**src/rtl/adder_pkg.sv**
```systemverilog
// Shared definitions for the pipelined adder.
//   OP_ADD / OP_SUB : encoding of the in_sub operand-select bit
//   calc_stages()   : number of pipeline stages for a WIDTH / CHUNK split
package adder_pkg;

    localparam logic OP_ADD = 1'b0;
    localparam logic OP_SUB = 1'b1;

    function automatic int calc_stages(input int width, input int chunk);
        return width / chunk;
    endfunction

endpackage

```
**src/rtl/chunk_adder.sv**
```systemverilog
// CHUNK-bit ripple-carry slice, one per pipeline stage.
//   a, b  : slice operands (b already inverted by the caller for subtract)
//   cin   : carry into bit 0
//   sum   : slice sum
//   cout  : carry out of the slice MSB
//   cmsb  : carry into the slice MSB (feeds signed-overflow detection)
module chunk_adder
    import adder_pkg::*;
#(
    parameter int CHUNK = 4
) (
    input  logic [CHUNK-1:0] a,
    input  logic [CHUNK-1:0] b,
    input  logic             cin,
    output logic [CHUNK-1:0] sum,
    output logic             cout,
    output logic             cmsb
);

    logic [CHUNK:0] c;

    always_comb begin
        c    = '0;
        sum  = '0;
        c[0] = cin;
        for (int i = 0; i < CHUNK; i++) begin
            sum[i]   = a[i] ^ b[i] ^ c[i];
            c[i+1]   = (a[i] & b[i]) | (c[i] & (a[i] ^ b[i]));
        end
    end

    assign cout = c[CHUNK];
    assign cmsb = c[CHUNK-1];

endmodule

```
**src/rtl/pipe_adder.sv**
```systemverilog
// Skewed carry-pipelined adder/subtractor with valid/ready handshakes.
// Stage k adds bits [k*CHUNK +: CHUNK]; operands, op select and the partial
// sum ride along with each stage's valid bit, so no carry chain exceeds
// CHUNK bits. A single in_ready stalls the whole pipe when the output is
// blocked.
//   clk, rst_n            : clock, async active-low reset
//   in_valid / in_ready   : operand handshake (in_a, in_b, in_sub)
//   out_valid / out_ready : result handshake (out_sum, out_carry, out_ovf)
module pipe_adder
    import adder_pkg::*;
#(
    parameter int WIDTH = 8,
    parameter int CHUNK = 4
) (
    input  logic             clk,
    input  logic             rst_n,
    input  logic             in_valid,
    output logic             in_ready,
    input  logic [WIDTH-1:0] in_a,
    input  logic [WIDTH-1:0] in_b,
    input  logic             in_sub,
    output logic             out_valid,
    input  logic             out_ready,
    output logic [WIDTH-1:0] out_sum,
    output logic             out_carry,
    output logic             out_ovf
);

    localparam int STAGES = calc_stages(WIDTH, CHUNK);

    // Stage registers; index k holds the state after chunk k has been added.
    logic [STAGES-1:0]            vld_q,  vld_d;
    logic [STAGES-1:0][WIDTH-1:0] a_q,    a_d;
    logic [STAGES-1:0][WIDTH-1:0] b_q,    b_d;
    logic [STAGES-1:0][WIDTH-1:0] sum_q,  sum_d;
    logic [STAGES-1:0]            sub_q,  sub_d;
    logic [STAGES-1:0]            cy_q,   cy_d;
    logic [STAGES-1:0]            ovf_q,  ovf_d;

    // What each stage sees on its input side: the ports for stage 0,
    // the previous stage's registers otherwise.
    logic [STAGES-1:0]            vld_src;
    logic [STAGES-1:0][WIDTH-1:0] a_src;
    logic [STAGES-1:0][WIDTH-1:0] b_src;
    logic [STAGES-1:0][WIDTH-1:0] sum_src;
    logic [STAGES-1:0]            sub_src;
    logic [STAGES-1:0]            cin_src;

    logic [STAGES-1:0][CHUNK-1:0] chunk_sum;
    logic [STAGES-1:0]            chunk_cout;
    logic [STAGES-1:0]            chunk_cmsb;

    assign out_valid = vld_q[STAGES-1];
    assign out_sum   = sum_q[STAGES-1];
    assign out_carry = cy_q[STAGES-1];
    assign out_ovf   = ovf_q[STAGES-1];

    // Global stall: everything advances together or nothing moves.
    assign in_ready  = !out_valid || out_ready;

    always_comb begin
        vld_src    = '0;
        a_src      = '0;
        b_src      = '0;
        sum_src    = '0;
        sub_src    = '0;
        cin_src    = '0;
        vld_src[0] = in_valid;
        a_src[0]   = in_a;
        b_src[0]   = in_b;
        sub_src[0] = (in_sub == OP_SUB);
        cin_src[0] = (in_sub == OP_SUB);   // +1 of the two's-complement negate
        for (int k = 1; k < STAGES; k++) begin
            vld_src[k] = vld_q[k-1];
            a_src[k]   = a_q[k-1];
            b_src[k]   = b_q[k-1];
            sum_src[k] = sum_q[k-1];
            sub_src[k] = sub_q[k-1];
            cin_src[k] = cy_q[k-1];
        end
    end

    for (genvar k = 0; k < STAGES; k++) begin : g_stage
        logic [CHUNK-1:0] b_slice;

        assign b_slice = b_src[k][k*CHUNK +: CHUNK] ^ {CHUNK{sub_src[k]}};

        chunk_adder #(.CHUNK(CHUNK)) u_chunk (
            .a    (a_src[k][k*CHUNK +: CHUNK]),
            .b    (b_slice),
            .cin  (cin_src[k]),
            .sum  (chunk_sum[k]),
            .cout (chunk_cout[k]),
            .cmsb (chunk_cmsb[k])
        );
    end

    always_comb begin
        vld_d = vld_q;
        a_d   = a_q;
        b_d   = b_q;
        sum_d = sum_q;
        sub_d = sub_q;
        cy_d  = cy_q;
        ovf_d = ovf_q;
        if (in_ready) begin
            for (int k = 0; k < STAGES; k++) begin
                vld_d[k] = vld_src[k];
                a_d[k]   = a_src[k];
                b_d[k]   = b_src[k];
                sub_d[k] = sub_src[k];
                sum_d[k] = sum_src[k];
                sum_d[k][k*CHUNK +: CHUNK] = chunk_sum[k];
                cy_d[k]  = chunk_cout[k];
                // Only the last stage's value reaches out_ovf; there it is
                // carry-into-MSB XOR carry-out-of-MSB of the full word.
                ovf_d[k] = chunk_cmsb[k] ^ chunk_cout[k];
            end
        end
    end

    always_ff @(posedge clk or negedge rst_n) begin
        if (!rst_n) begin
            vld_q <= '0;
            a_q   <= '0;
            b_q   <= '0;
            sum_q <= '0;
            sub_q <= '0;
            cy_q  <= '0;
            ovf_q <= '0;
        end else begin
            vld_q <= vld_d;
            a_q   <= a_d;
            b_q   <= b_d;
            sum_q <= sum_d;
            sub_q <= sub_d;
            cy_q  <= cy_d;
            ovf_q <= ovf_d;
        end
    end

endmodule

```
**config.mk**
```make
export PLATFORM = ihp-sg13g2
export DESIGN_NAME = pipe_adder
export DESIGN_NICKNAME = d
export VERILOG_FILES = /design/src/rtl/adder_pkg.sv /design/src/rtl/chunk_adder.sv /design/src/rtl/pipe_adder.sv
export SDC_FILE = /design/constraint.sdc
export NUM_CORES = 1
export LEC_CHECK = 0
export ABC_AREA = 1
export BUFFER_PORTS_ARGS = -buffer_cell sg13g2_buf_2
export CORE_AREA = 18 18 86 89
export CTS_CLUSTER_SIZE = 8
export DETAILED_ROUTE_END_ITERATION = 7
export DIE_AREA = 0 0 104 107
export PLACE_DENSITY = 0.81
export SETUP_SLACK_MARGIN = 0.5
export SLEW_MARGIN = 20
export SYNTH_ARGS = -nofsm -noshare
export SYNTH_HDL_FRONTEND = slang
export SYNTH_SLANG_ARGS = --single-unit
```
**constraint.sdc**
```tcl
create_clock -name clk -period 1.2 [get_ports clk]
set_input_delay 0.18 -clock clk [delete_from_list [all_inputs] [get_ports clk]]
set_output_delay 0.18 -clock clk [all_outputs]
set_load 0.1 [all_outputs]
```
==> impl_metrics.env, run 1 <==
export IMPL_dp_slack_ns=0.0716
export IMPL_grt_pass1_vias=1165
export IMPL_synth_cells=144
export IMPL_power_density_nw_per_um2=876
export IMPL_drtPass1Iterations=4
export IMPL_status="finished, final reports clean"
export IMPL_finish_net_count=241
export IMPL_dp_hpwl_um=3280
export IMPL_critical_path_class="reg2reg"
export IMPL_yosys_warnings=1
export IMPL_setup_violations=0
export IMPL_cts_made_buffers=5
export IMPL_final_antenna_net_count=0
export IMPL_num_io_pins=33
export IMPL_coreArea_um2=4600
export IMPL_synthesis_area_um2=2420
export IMPL_leakagePower_nw=94.4
export IMPL_diodes=0
export IMPL_relSlewSlack_pct=90.6
export IMPL_r2r_cells=8
export IMPL_vdd_ir_drop_worst_v=0.00781
export IMPL_cts_tree="done"
export IMPL_syn_nets=165
export IMPL_slew_violations=0
export IMPL_hp_start="in_a[5]"
export IMPL_period_minus_slack_ns=1.12
export IMPL_timing_hold_ws_ns=0.132
export IMPL_min_path_cells=3
export IMPL_worst_pin_slew_ns=0.236
export IMPL_critPathMaxStageDelay_ns=0.22
export IMPL_fin_setup_tns_ns=0
export IMPL_drtIter0Drc=133
export IMPL_reg2reg_to="out_sum[6]"
export IMPL_die_h_um=107
export IMPL_dpl_cell_area_um2=2760
export IMPL_worstSetupEndpointType="flip-flop"
export IMPL_floorplan_die_area_um2=11100
export IMPL_port_buffer_count=32
export IMPL_area_growth_pct=58.0
export IMPL_ys_types=22
export IMPL_layout_drive_gt1_share_pct=43.4
export IMPL_cp_cell_sequence="xnor2_1, nor2_2, a21oi_2, o21ai_1, buf_1, nor2_1, nand2b_1, a21oi_1"
export IMPL_crit_required_ns=1.29
export IMPL_hold_violations=0
export IMPL_gp_congestion=0.510
export IMPL_r2r_start="sub_q[0]"
export IMPL_vias=1208
export IMPL_viasPerCell=5.47
export IMPL_fmax_mhz=891
export IMPL_cts_root_buf="buf_2"
export IMPL_fin_crit_sh_pct=93.6
export IMPL_finalNonFillerCells=221
export IMPL_critPathMaxFanout=4
export IMPL_dp_cells=174
export IMPL_drv_fanout=0
export IMPL_cp_arrival_ns=1.21
export IMPL_wire_per_inst_um=23.4
export IMPL_initial_utilization_pct=52.6
export IMPL_cts_max_path_buffers=2
export IMPL_start_kind="flip-flop"
export IMPL_route_detailed_drc=0
export IMPL_worst_slack_ns=0.0773
export IMPL_ys_seq_area_share_pct=52.6
export IMPL_gr_usage_all_layers_pct=6.35
export IMPL_clock_sinks=26
export IMPL_min_path_type="in2reg"
export IMPL_clk_latency_ns=0.21
export IMPL_max_cap_violations=0
export IMPL_rsz0062_at_grt="yes"
export IMPL_htree_levels=2
export IMPL_antenna_found_initial=0
export IMPL_clkTransAtPathRegs_ns=0.08
export IMPL_die_w_um=104
export IMPL_syn_area_per_cell_um2=16.8
export IMPL_stdcell_area_um2=3830
export IMPL_regToRegSetupSlack_ns=0.08
export IMPL_grt_start_max_net_pins=9
export IMPL_skew_ns=0.00839
export IMPL_wl_um=5180
export IMPL_tapCellCount=0
export IMPL_fp_row_count=18
export IMPL_critPathSlowestCell="dfrbpq_2"
export IMPL_grt_overflow=0
export IMPL_hold_path_endpoint="a_q[5]"
export IMPL_ys_ff_latch=26
export IMPL_grt_pass1_wl_um=7440
[synth_stat cells]
cell type	n	area share, %
a21o_1	2	1.0
buf_4	1	0.60
nor2b_1	3	1.1
buf_1	9	2.7
a21oi_1	11	4.1
xnor2_1	11	6.6
dfrbpq_1	26	53
inv_4	1	0.45
nand2b_1	5	1.9
nand2_1	12	3.6
inv_1	12	2.7
nand3_1	4	1.5
nand2_2	4	1.8
nor2_1	14	4.2
inv_2	1	0.30
buf_2	2	0.75
a21oi_2	2	1.2
mux2_1	7	5.2
nor2_2	3	1.3
a22oi_1	2	0.90
xor2_1	4	2.4
o21ai_1	8	3.0
[registers in the layout (all words and copies together) (netlist names)]
name	cells
out_sum	8
a_q	4
b_q	4
sum_q	4
cy_q	2
vld_q	2
ovf_q	1
sub_q	1
[metal layers]
metal | wire, um | GRT usage [%] | vias up | share of wire, %
Metal4 | 198 | 0 | 4 | 3.8
Metal2 | 3000 | 18.1 | 531 | 58
Metal3 | 1960 | 8.76 | 42 | 38
Metal5 | 12 | 0 | - | 0.23
Metal1 | - | - | 631 | -
[per-stage QoR]
stage               power [mW]  utilization (%)
floorplan                 2.34                -
global placement          2.49             60.0
detailed placement        2.52             60.0
CTS                       3.17             73.6
global route              3.49             83.1
finish                    3.35             83.1
[power breakdown]
part	internal, mW	switching, mW
clock	0.0984	0.191
combinational	0.698	0.825
sequential	1.44	0.105
[how the worst max path moves through the flow]
stage               startpoint          to  slack [ns]  cells past startpoint
floorplan             sub_q[0]    ovf_q[1]        0.25                      9
global placement        in_sub    sum_q[3]        0.14                      8
detailed placement      in_sub    sum_q[3]        0.07                      8
CTS                   sub_q[0]    ovf_q[1]        0.15                      9
global route            b_q[4]  out_sum[6]       -0.01                      8
finish                sub_q[0]  out_sum[6]        0.08                      8
[cell usage in the layout (no fill, tap or decap), types with 9 or more instances in the layout]
cell type,count
buf_8,18
buf_2,27
xnor2_1,11
dfrbpq_1,15
buf_1,31
buf_16,11
dfrbpq_2,11
nand2_1,9
a21oi_2,9
inv_1,14
nor2_2,9
[kinds of logic after synthesis]
group,count (synthesis),synth area share [%]
and+or+nand+nor,45,15.4
DFF,26,52.6
buffers and inverters,26,7.49
AOI/OAI and AO/OA,25,10.3
xor gates and xnor gates,15,8.99
muxes,7,5.24
[timing repair]
action	CTS	global route
pin swaps	7	13
resized for setup	56	34
hold buffers	0	0
setup endpoints to repair	38	38
setup buffers	23	16
[worst max-delay path, delay by kind of cell (launching register included)]
family                    cells  cell delay (ns)
DFF                           1             0.22
buffers and inverters         1             0.11
AOI/OAI and AO/OA             3             0.30
and+or+nand+nor               3             0.23
xor gates and xnor gates      1             0.14
[layout make-up]
| cell class | count | area [um^2] |
|---|---|---|
| Timing Repair Buffer | 81 | 1340 |
| Sequential cell | 26 | 1290 |
| Multi-Input combinational cell | 92 | 1050 |
| Fill cell | 167 | 778 |
| Inverter | 14 | 83.5 |
| Clock buffer | 6 | 52.6 |
| Clock inverter | 2 | 10.9 |
Power figures use the tool's default switching activity.
==> run 2, diff against run 1 <==
- BUFFER_PORTS_ARGS: -buffer_cell sg13g2_buf_2 -> -buffer_cell sg13g2_buf_4
==> impl_metrics.env, run 2 (synthesis gave the netlist of run 1 again) <==
export IMPL_status="finished, final reports clean"
export IMPL_die_h_um=107
export IMPL_p_sw_share_pct=34.1
export IMPL_floorplan_die_area_um2=11100
export IMPL_final_common_cell="buf_1"
export IMPL_dp_slack_ns=0.0919
export IMPL_max_cap_violations=0
export IMPL_dpl_cell_area_um2=2930
export IMPL_critPathMaxFanout=4
export IMPL_cts_made_buffers=5
export IMPL_leakagePower_nw=87.8
export IMPL_die_w_um=104
export IMPL_htree_levels=2
export IMPL_cp_num_buf_inv=0
export IMPL_drv_fanout=0
export IMPL_hold_violations=0
export IMPL_timing_hold_ws_ns=0.131
export IMPL_cp_common_cell="nand2_2"
export IMPL_drtPass1Iterations=4
export IMPL_worst_pin_slew_ns=0.242
export IMPL_switching_power_mw=1.18
export IMPL_area_growth_pct=67.6
export IMPL_critPathMaxStageDelay_ns=0.24
export IMPL_vias=1309
export IMPL_cts_max_path_buffers=2
export IMPL_clkPwrFrac_pct=8.2
export IMPL_clock_sinks=26
export IMPL_layout_drive_gt1_share_pct=42.7
export IMPL_finalNonFillerCells=232
export IMPL_drtIter0Drc=81
export IMPL_worst_slack_ns=0.00279
export IMPL_dp_hpwl_um=3250
export IMPL_port_buffer_count=32
export IMPL_crit_family="simple AND/OR/NAND/NOR gates"
export IMPL_combPwrFrac_pct=47.1
export IMPL_cp_cell_sequence="xnor2_1, nand2_2, a21oi_2, o21ai_1, nand2_2, nand2_2, nand2_2, nand3_1, nand2_1"
export IMPL_antenna_found_initial=0
export IMPL_final_antenna_net_count=0
export IMPL_wl_um=6350
export IMPL_gp_congestion=0.513
export IMPL_gr_usage_all_layers_pct=7.30
export IMPL_stdcell_area_um2=4060
export IMPL_grt_start_max_net_pins=9
export IMPL_cp_arrival_ns=1.29
export IMPL_power_mw=3.47
export IMPL_clkTransAtPathRegs_ns=0.08
export IMPL_grt_pass1_vias=1291
export IMPL_setup_violations=0
export IMPL_clk_latency_ns=0.21
export IMPL_slew_violations=0
export IMPL_relSlewSlack_pct=90.4
export IMPL_grt_pass1_wl_um=8580
export IMPL_internal_power_mw=2.29
export IMPL_min_path_type="in2reg"
export IMPL_initial_utilization_pct=52.6
export IMPL_wire_per_inst_um=27.4
export IMPL_cts_tree="done"
export IMPL_power_density_nw_per_um2=856
export IMPL_seqPwrFrac_pct=44.7
export IMPL_final_cell_mix="buf_1, buf_8, buf_4"
export IMPL_coreArea_um2=4600
export IMPL_crit_required_ns=1.29
export IMPL_critical_path_class="reg2reg"
export IMPL_critPathSlowestCell="dfrbpq_2"
export IMPL_rsz0062_at_grt="yes"
export IMPL_dp_cells=178
export IMPL_fp_row_count=18
export IMPL_tapCellCount=0
export IMPL_vdd_ir_drop_worst_v=0.0117
export IMPL_route_detailed_drc=0
export IMPL_skew_ns=0.0100
export IMPL_largest_register_ffs=8
export IMPL_cts_root_buf="buf_2"
export IMPL_viasPerCell=5.64
export IMPL_fmax_mhz=835
export IMPL_grt_overflow=0
export IMPL_fin_setup_tns_ns=0
export IMPL_diodes=0
export IMPL_post_route_util_pct=88.2
export IMPL_finish_net_count=252
export IMPL_start_kind="flip-flop"
export IMPL_num_io_pins=33
export IMPL_worstSetupEndpointType="flip-flop"
export IMPL_period_minus_slack_ns=1.20
export IMPL_fin_crit_sh_pct=99.8
==> run 2: repair_timing <==
action	4_1_cts	5_1_grt
pin swaps	10	18
hold buffers	0	0
setup endpoints to repair	38	38
gates resized for setup	62	22
setup buffers	28	18
==> run 2: path summary, 6_finish.rpt <==
path,cells past startpoint,to,start,slack (ns)
setup / recovery,9,ovf_q[1],sub_q[0],0.003
hold / removal,3,sum_q[0],in_a[0],0.13
setup reg to reg,9,ovf_q[1],sub_q[0],0.003
hold reg to reg,2,sum_q[1],sum_q[1],0.31
max in group asynchronous,2,a_q[7],rst_n,0.72
min in group asynchronous,1,a_q[4],rst_n,0.17
==> run 2: power groups by stage <==
| stage | clock [mW] | sequential, mW | combinational (mW) |
|---|---|---|---|
| after floorplan | 0 | 1.60 | 0.741 |
| after global placement | 0 | 1.51 | 1.05 |
| after detailed placement | 0 | 1.52 | 1.07 |
| after CTS | 0.283 | 1.54 | 1.43 |
| after global routing | 0.321 | 1.56 | 1.72 |
| final | 0.285 | 1.55 | 1.64 |
==> run 2: layout make-up <==
cell class | count | area [um^2]
multi-input cells | 92 | 1050
fillers | 132 | 544
flip-flops and latches | 26 | 1290
clock inverters | 2 | 10.9
repair buffers | 92 | 1570
inverters | 14 | 83.5
clock buffers | 6 | 52.6
==> run 2: layer usage <==
layer / part of all wire, % / vias up / wire [um] / GRT usage, %
Metal1: - / 655 / - / -
Metal2: 62 / 615 / 3930 / 21.0
Metal3: 36 / 36 / 2270 / 9.41
Metal4: 2.0 / 3 / 127 / 0.686
Metal5: 0.44 / - / 28 / 0
==> run 2: worst reg2reg max path: stages, from the launching register on <==
cell and delay (ns):
dfrbpq_2 0.24, xnor2_1 0.17, nand2_2 0.10, a21oi_2 0.10, o21ai_1 0.12, nand2_2 0.08
nand2_2 0.08, nand2_2 0.04, nand3_1 0.08, nand2_1 0.06
==> run 3, diff against run 2 <==
- ABC_AREA: 1 -> not set
- CORE_AREA: 18 18 86 89 -> 18 18 89 92
- DIE_AREA: 0 0 104 107 -> 0 0 107 110
- PLACE_DENSITY: 0.81 -> 0.8
- SYNTH_HIERARCHICAL: not set -> 1
==> impl_metrics.env, run 3 <==
export IMPL_cp_common_cell="xor2_1"
export IMPL_wl_metal4_um=231
export IMPL_synth_cells=126
export IMPL_initial_utilization_pct=52.1
export IMPL_period_minus_slack_ns=1.27
export IMPL_r2r_start="sub_q[0]"
export IMPL_syn_nets=147
export IMPL_worst_slack_ns=-0.0736
export IMPL_die_h_um=110
export IMPL_slew_violations=0
export IMPL_cp_arrival_ns=1.36
export IMPL_crit_family="XOR/XNOR gates"
export IMPL_clk_latency_ns=0.20
export IMPL_ctsHoldBuffers=0
export IMPL_reg2reg_to="ovf_q[1]"
export IMPL_gr_usage_all_layers_pct=6.38
export IMPL_start_kind="flip-flop"
export IMPL_final_cell_mix="buf_1, buf_4, buf_16"
export IMPL_status="finished, violations left"
export IMPL_final_common_cell="buf_1"
export IMPL_synthesis_area_um2=2640
export IMPL_gp_congestion=0.535
export IMPL_metal3_length_um=2070
export IMPL_htree_levels=2
export IMPL_regToRegSetupSlack_ns=-0.07
export IMPL_viasPerCell=5.56
export IMPL_cp_num_buf_inv=1
export IMPL_cts_root_buf="buf_4"
export IMPL_critPathMaxFanout=4
export IMPL_critical_path_class="reg2reg"
export IMPL_metal2_length_um=3350
export IMPL_fmax_mhz=785
export IMPL_vdd_ir_drop_worst_v=0.0111
export IMPL_cp_cell_sequence="xor2_1, buf_1, nand2_1, a21oi_2, nor4_2, nor3_2, xor2_1, mux2_2"
export IMPL_cts_made_buffers=5
export IMPL_final_antenna_net_count=0
export IMPL_critPathSlowestCell="dfrbpq_2"
export IMPL_tapCellCount=0
export IMPL_dp_cells=173
export IMPL_coreArea_um2=5070
export IMPL_max_cap_violations=0
export IMPL_die_w_um=107
export IMPL_floorplan_die_area_um2=11800
export IMPL_rsz0062_at_grt="yes"
export IMPL_setup_violations=4
export IMPL_grt_overflow=0
export IMPL_grt_pass1_wl_um=7930
export IMPL_largest_register_ffs=8
export IMPL_syn_area_per_cell_um2=21.0
export IMPL_finalNonFillerCells=215
export IMPL_grt_start_max_net_pins=9
export IMPL_worstSetupEndpointType="flip-flop"
export IMPL_fin_crit_sh_pct=106
export IMPL_post_route_util_pct=84.9
export IMPL_vias=1196
export IMPL_clkTransAtPathRegs_ns=0.05
export IMPL_diodes=0
export IMPL_fillers=139
export IMPL_worst_pin_slew_ns=0.231
export IMPL_hp_start="in_b[6]"
export IMPL_dp_hpwl_um=3430
export IMPL_fin_setup_tns_ns=-0.170
export IMPL_cts_tree="done"
export IMPL_skew_ns=0.00278
export IMPL_power_density_nw_per_um2=956
export IMPL_r2r_cells=8
export IMPL_violations="setup timing"
export IMPL_drtIter0Drc=84
export IMPL_route_detailed_drc=0
export IMPL_layout_drive_gt1_share_pct=42.8
export IMPL_min_path_cells=2
export IMPL_area_growth_pct=62.9
export IMPL_fp_row_count=19
export IMPL_hold_violations=0
export IMPL_min_path_type="in2reg"
export IMPL_num_io_pins=33
export IMPL_drtPass1Iterations=4
export IMPL_wl_um=5660
export IMPL_cts_max_path_buffers=2
export IMPL_drv_fanout=0
export IMPL_leakagePower_nw=106
export IMPL_critPathMaxStageDelay_ns=0.21
export IMPL_hold_path_endpoint="b_q[6]"
export IMPL_grt_pass1_vias=1169
export IMPL_antenna_found_initial=0
export IMPL_relSlewSlack_pct=90.8
export IMPL_wire_per_inst_um=26.3
export IMPL_port_buffer_count=32
export IMPL_finish_net_count=235
export IMPL_yosys_warnings=5
export IMPL_clock_sinks=26
export IMPL_crit_required_ns=1.29
export IMPL_power_mw=4.12
run 3: how the worst max path moves through the flow:
| stage | start | endpoint | slack (ns) | cells past startpoint |
|---|---|---|---|---|
| global route | sub_q[0] | ovf_q[1] | -0.17 | 8 |
| finish | sub_q[0] | ovf_q[1] | -0.07 | 8 |
| global placement | sub_q[0] | ovf_q[1] | -0.0004 | 7 |
| CTS | sub_q[0] | ovf_q[1] | -0.07 | 7 |
| detailed placement | sub_q[0] | ovf_q[1] | -0.08 | 7 |
| floorplan | sub_q[0] | ovf_q[1] | -0.05 | 7 |
run 3: what timing repair did:
action                                  4_1_cts  5_1_grt
gates resized for setup                      61       18
setup buffers                                23       11
pin swaps                                    14       12
hold endpoints to repair                      0        0
endpoints found under the setup margin       36       37
run 3: report_power, final:
group / switching (mW) / total [mW] / internal (mW)
clock: 0.189 / 0.358 / 0.168
combinational: 0.956 / 2.07 / 1.11
sequential: 0.166 / 1.69 / 1.52
run 3: cell type report:
| class | count | area [um^2] | share of cell area (%) |
|---|---|---|---|
| flip-flops and latches | 26 | 1290 | 30.1 |
| clock buffers | 6 | 79.8 | 1.85 |
| multi-input cells | 88 | 1310 | 30.4 |
| inverters | 1 | 5.44 | 0.126 |
| repair buffers | 92 | 1610 | 37.4 |
| clock inverters | 2 | 10.9 | 0.253 |
run 3: routing by layer:
| metal | vias up | track usage (%) | part of all wire (%) |
|---|---|---|---|
| Metal1 | 630 | - | - |
| Metal2 | 527 | 17.1 | 59 |
| Metal3 | 39 | 8.96 | 37 |
| Metal4 | 0 | 0.239 | 4.1 |
| Metal5 | - | 0 | 0 |
run 3: stage by stage:
stage                     area, um^2  hold WS (ns)  setup slack [ns]
after floorplan                 2690         0.263           -0.0533
after global placement          3170         0.272         -0.000376
after detailed placement        3170         0.278           -0.0775
after CTS                       3990         0.165           -0.0742
after global routing            4300         0.148            -0.168
final                           4300         0.168           -0.0736
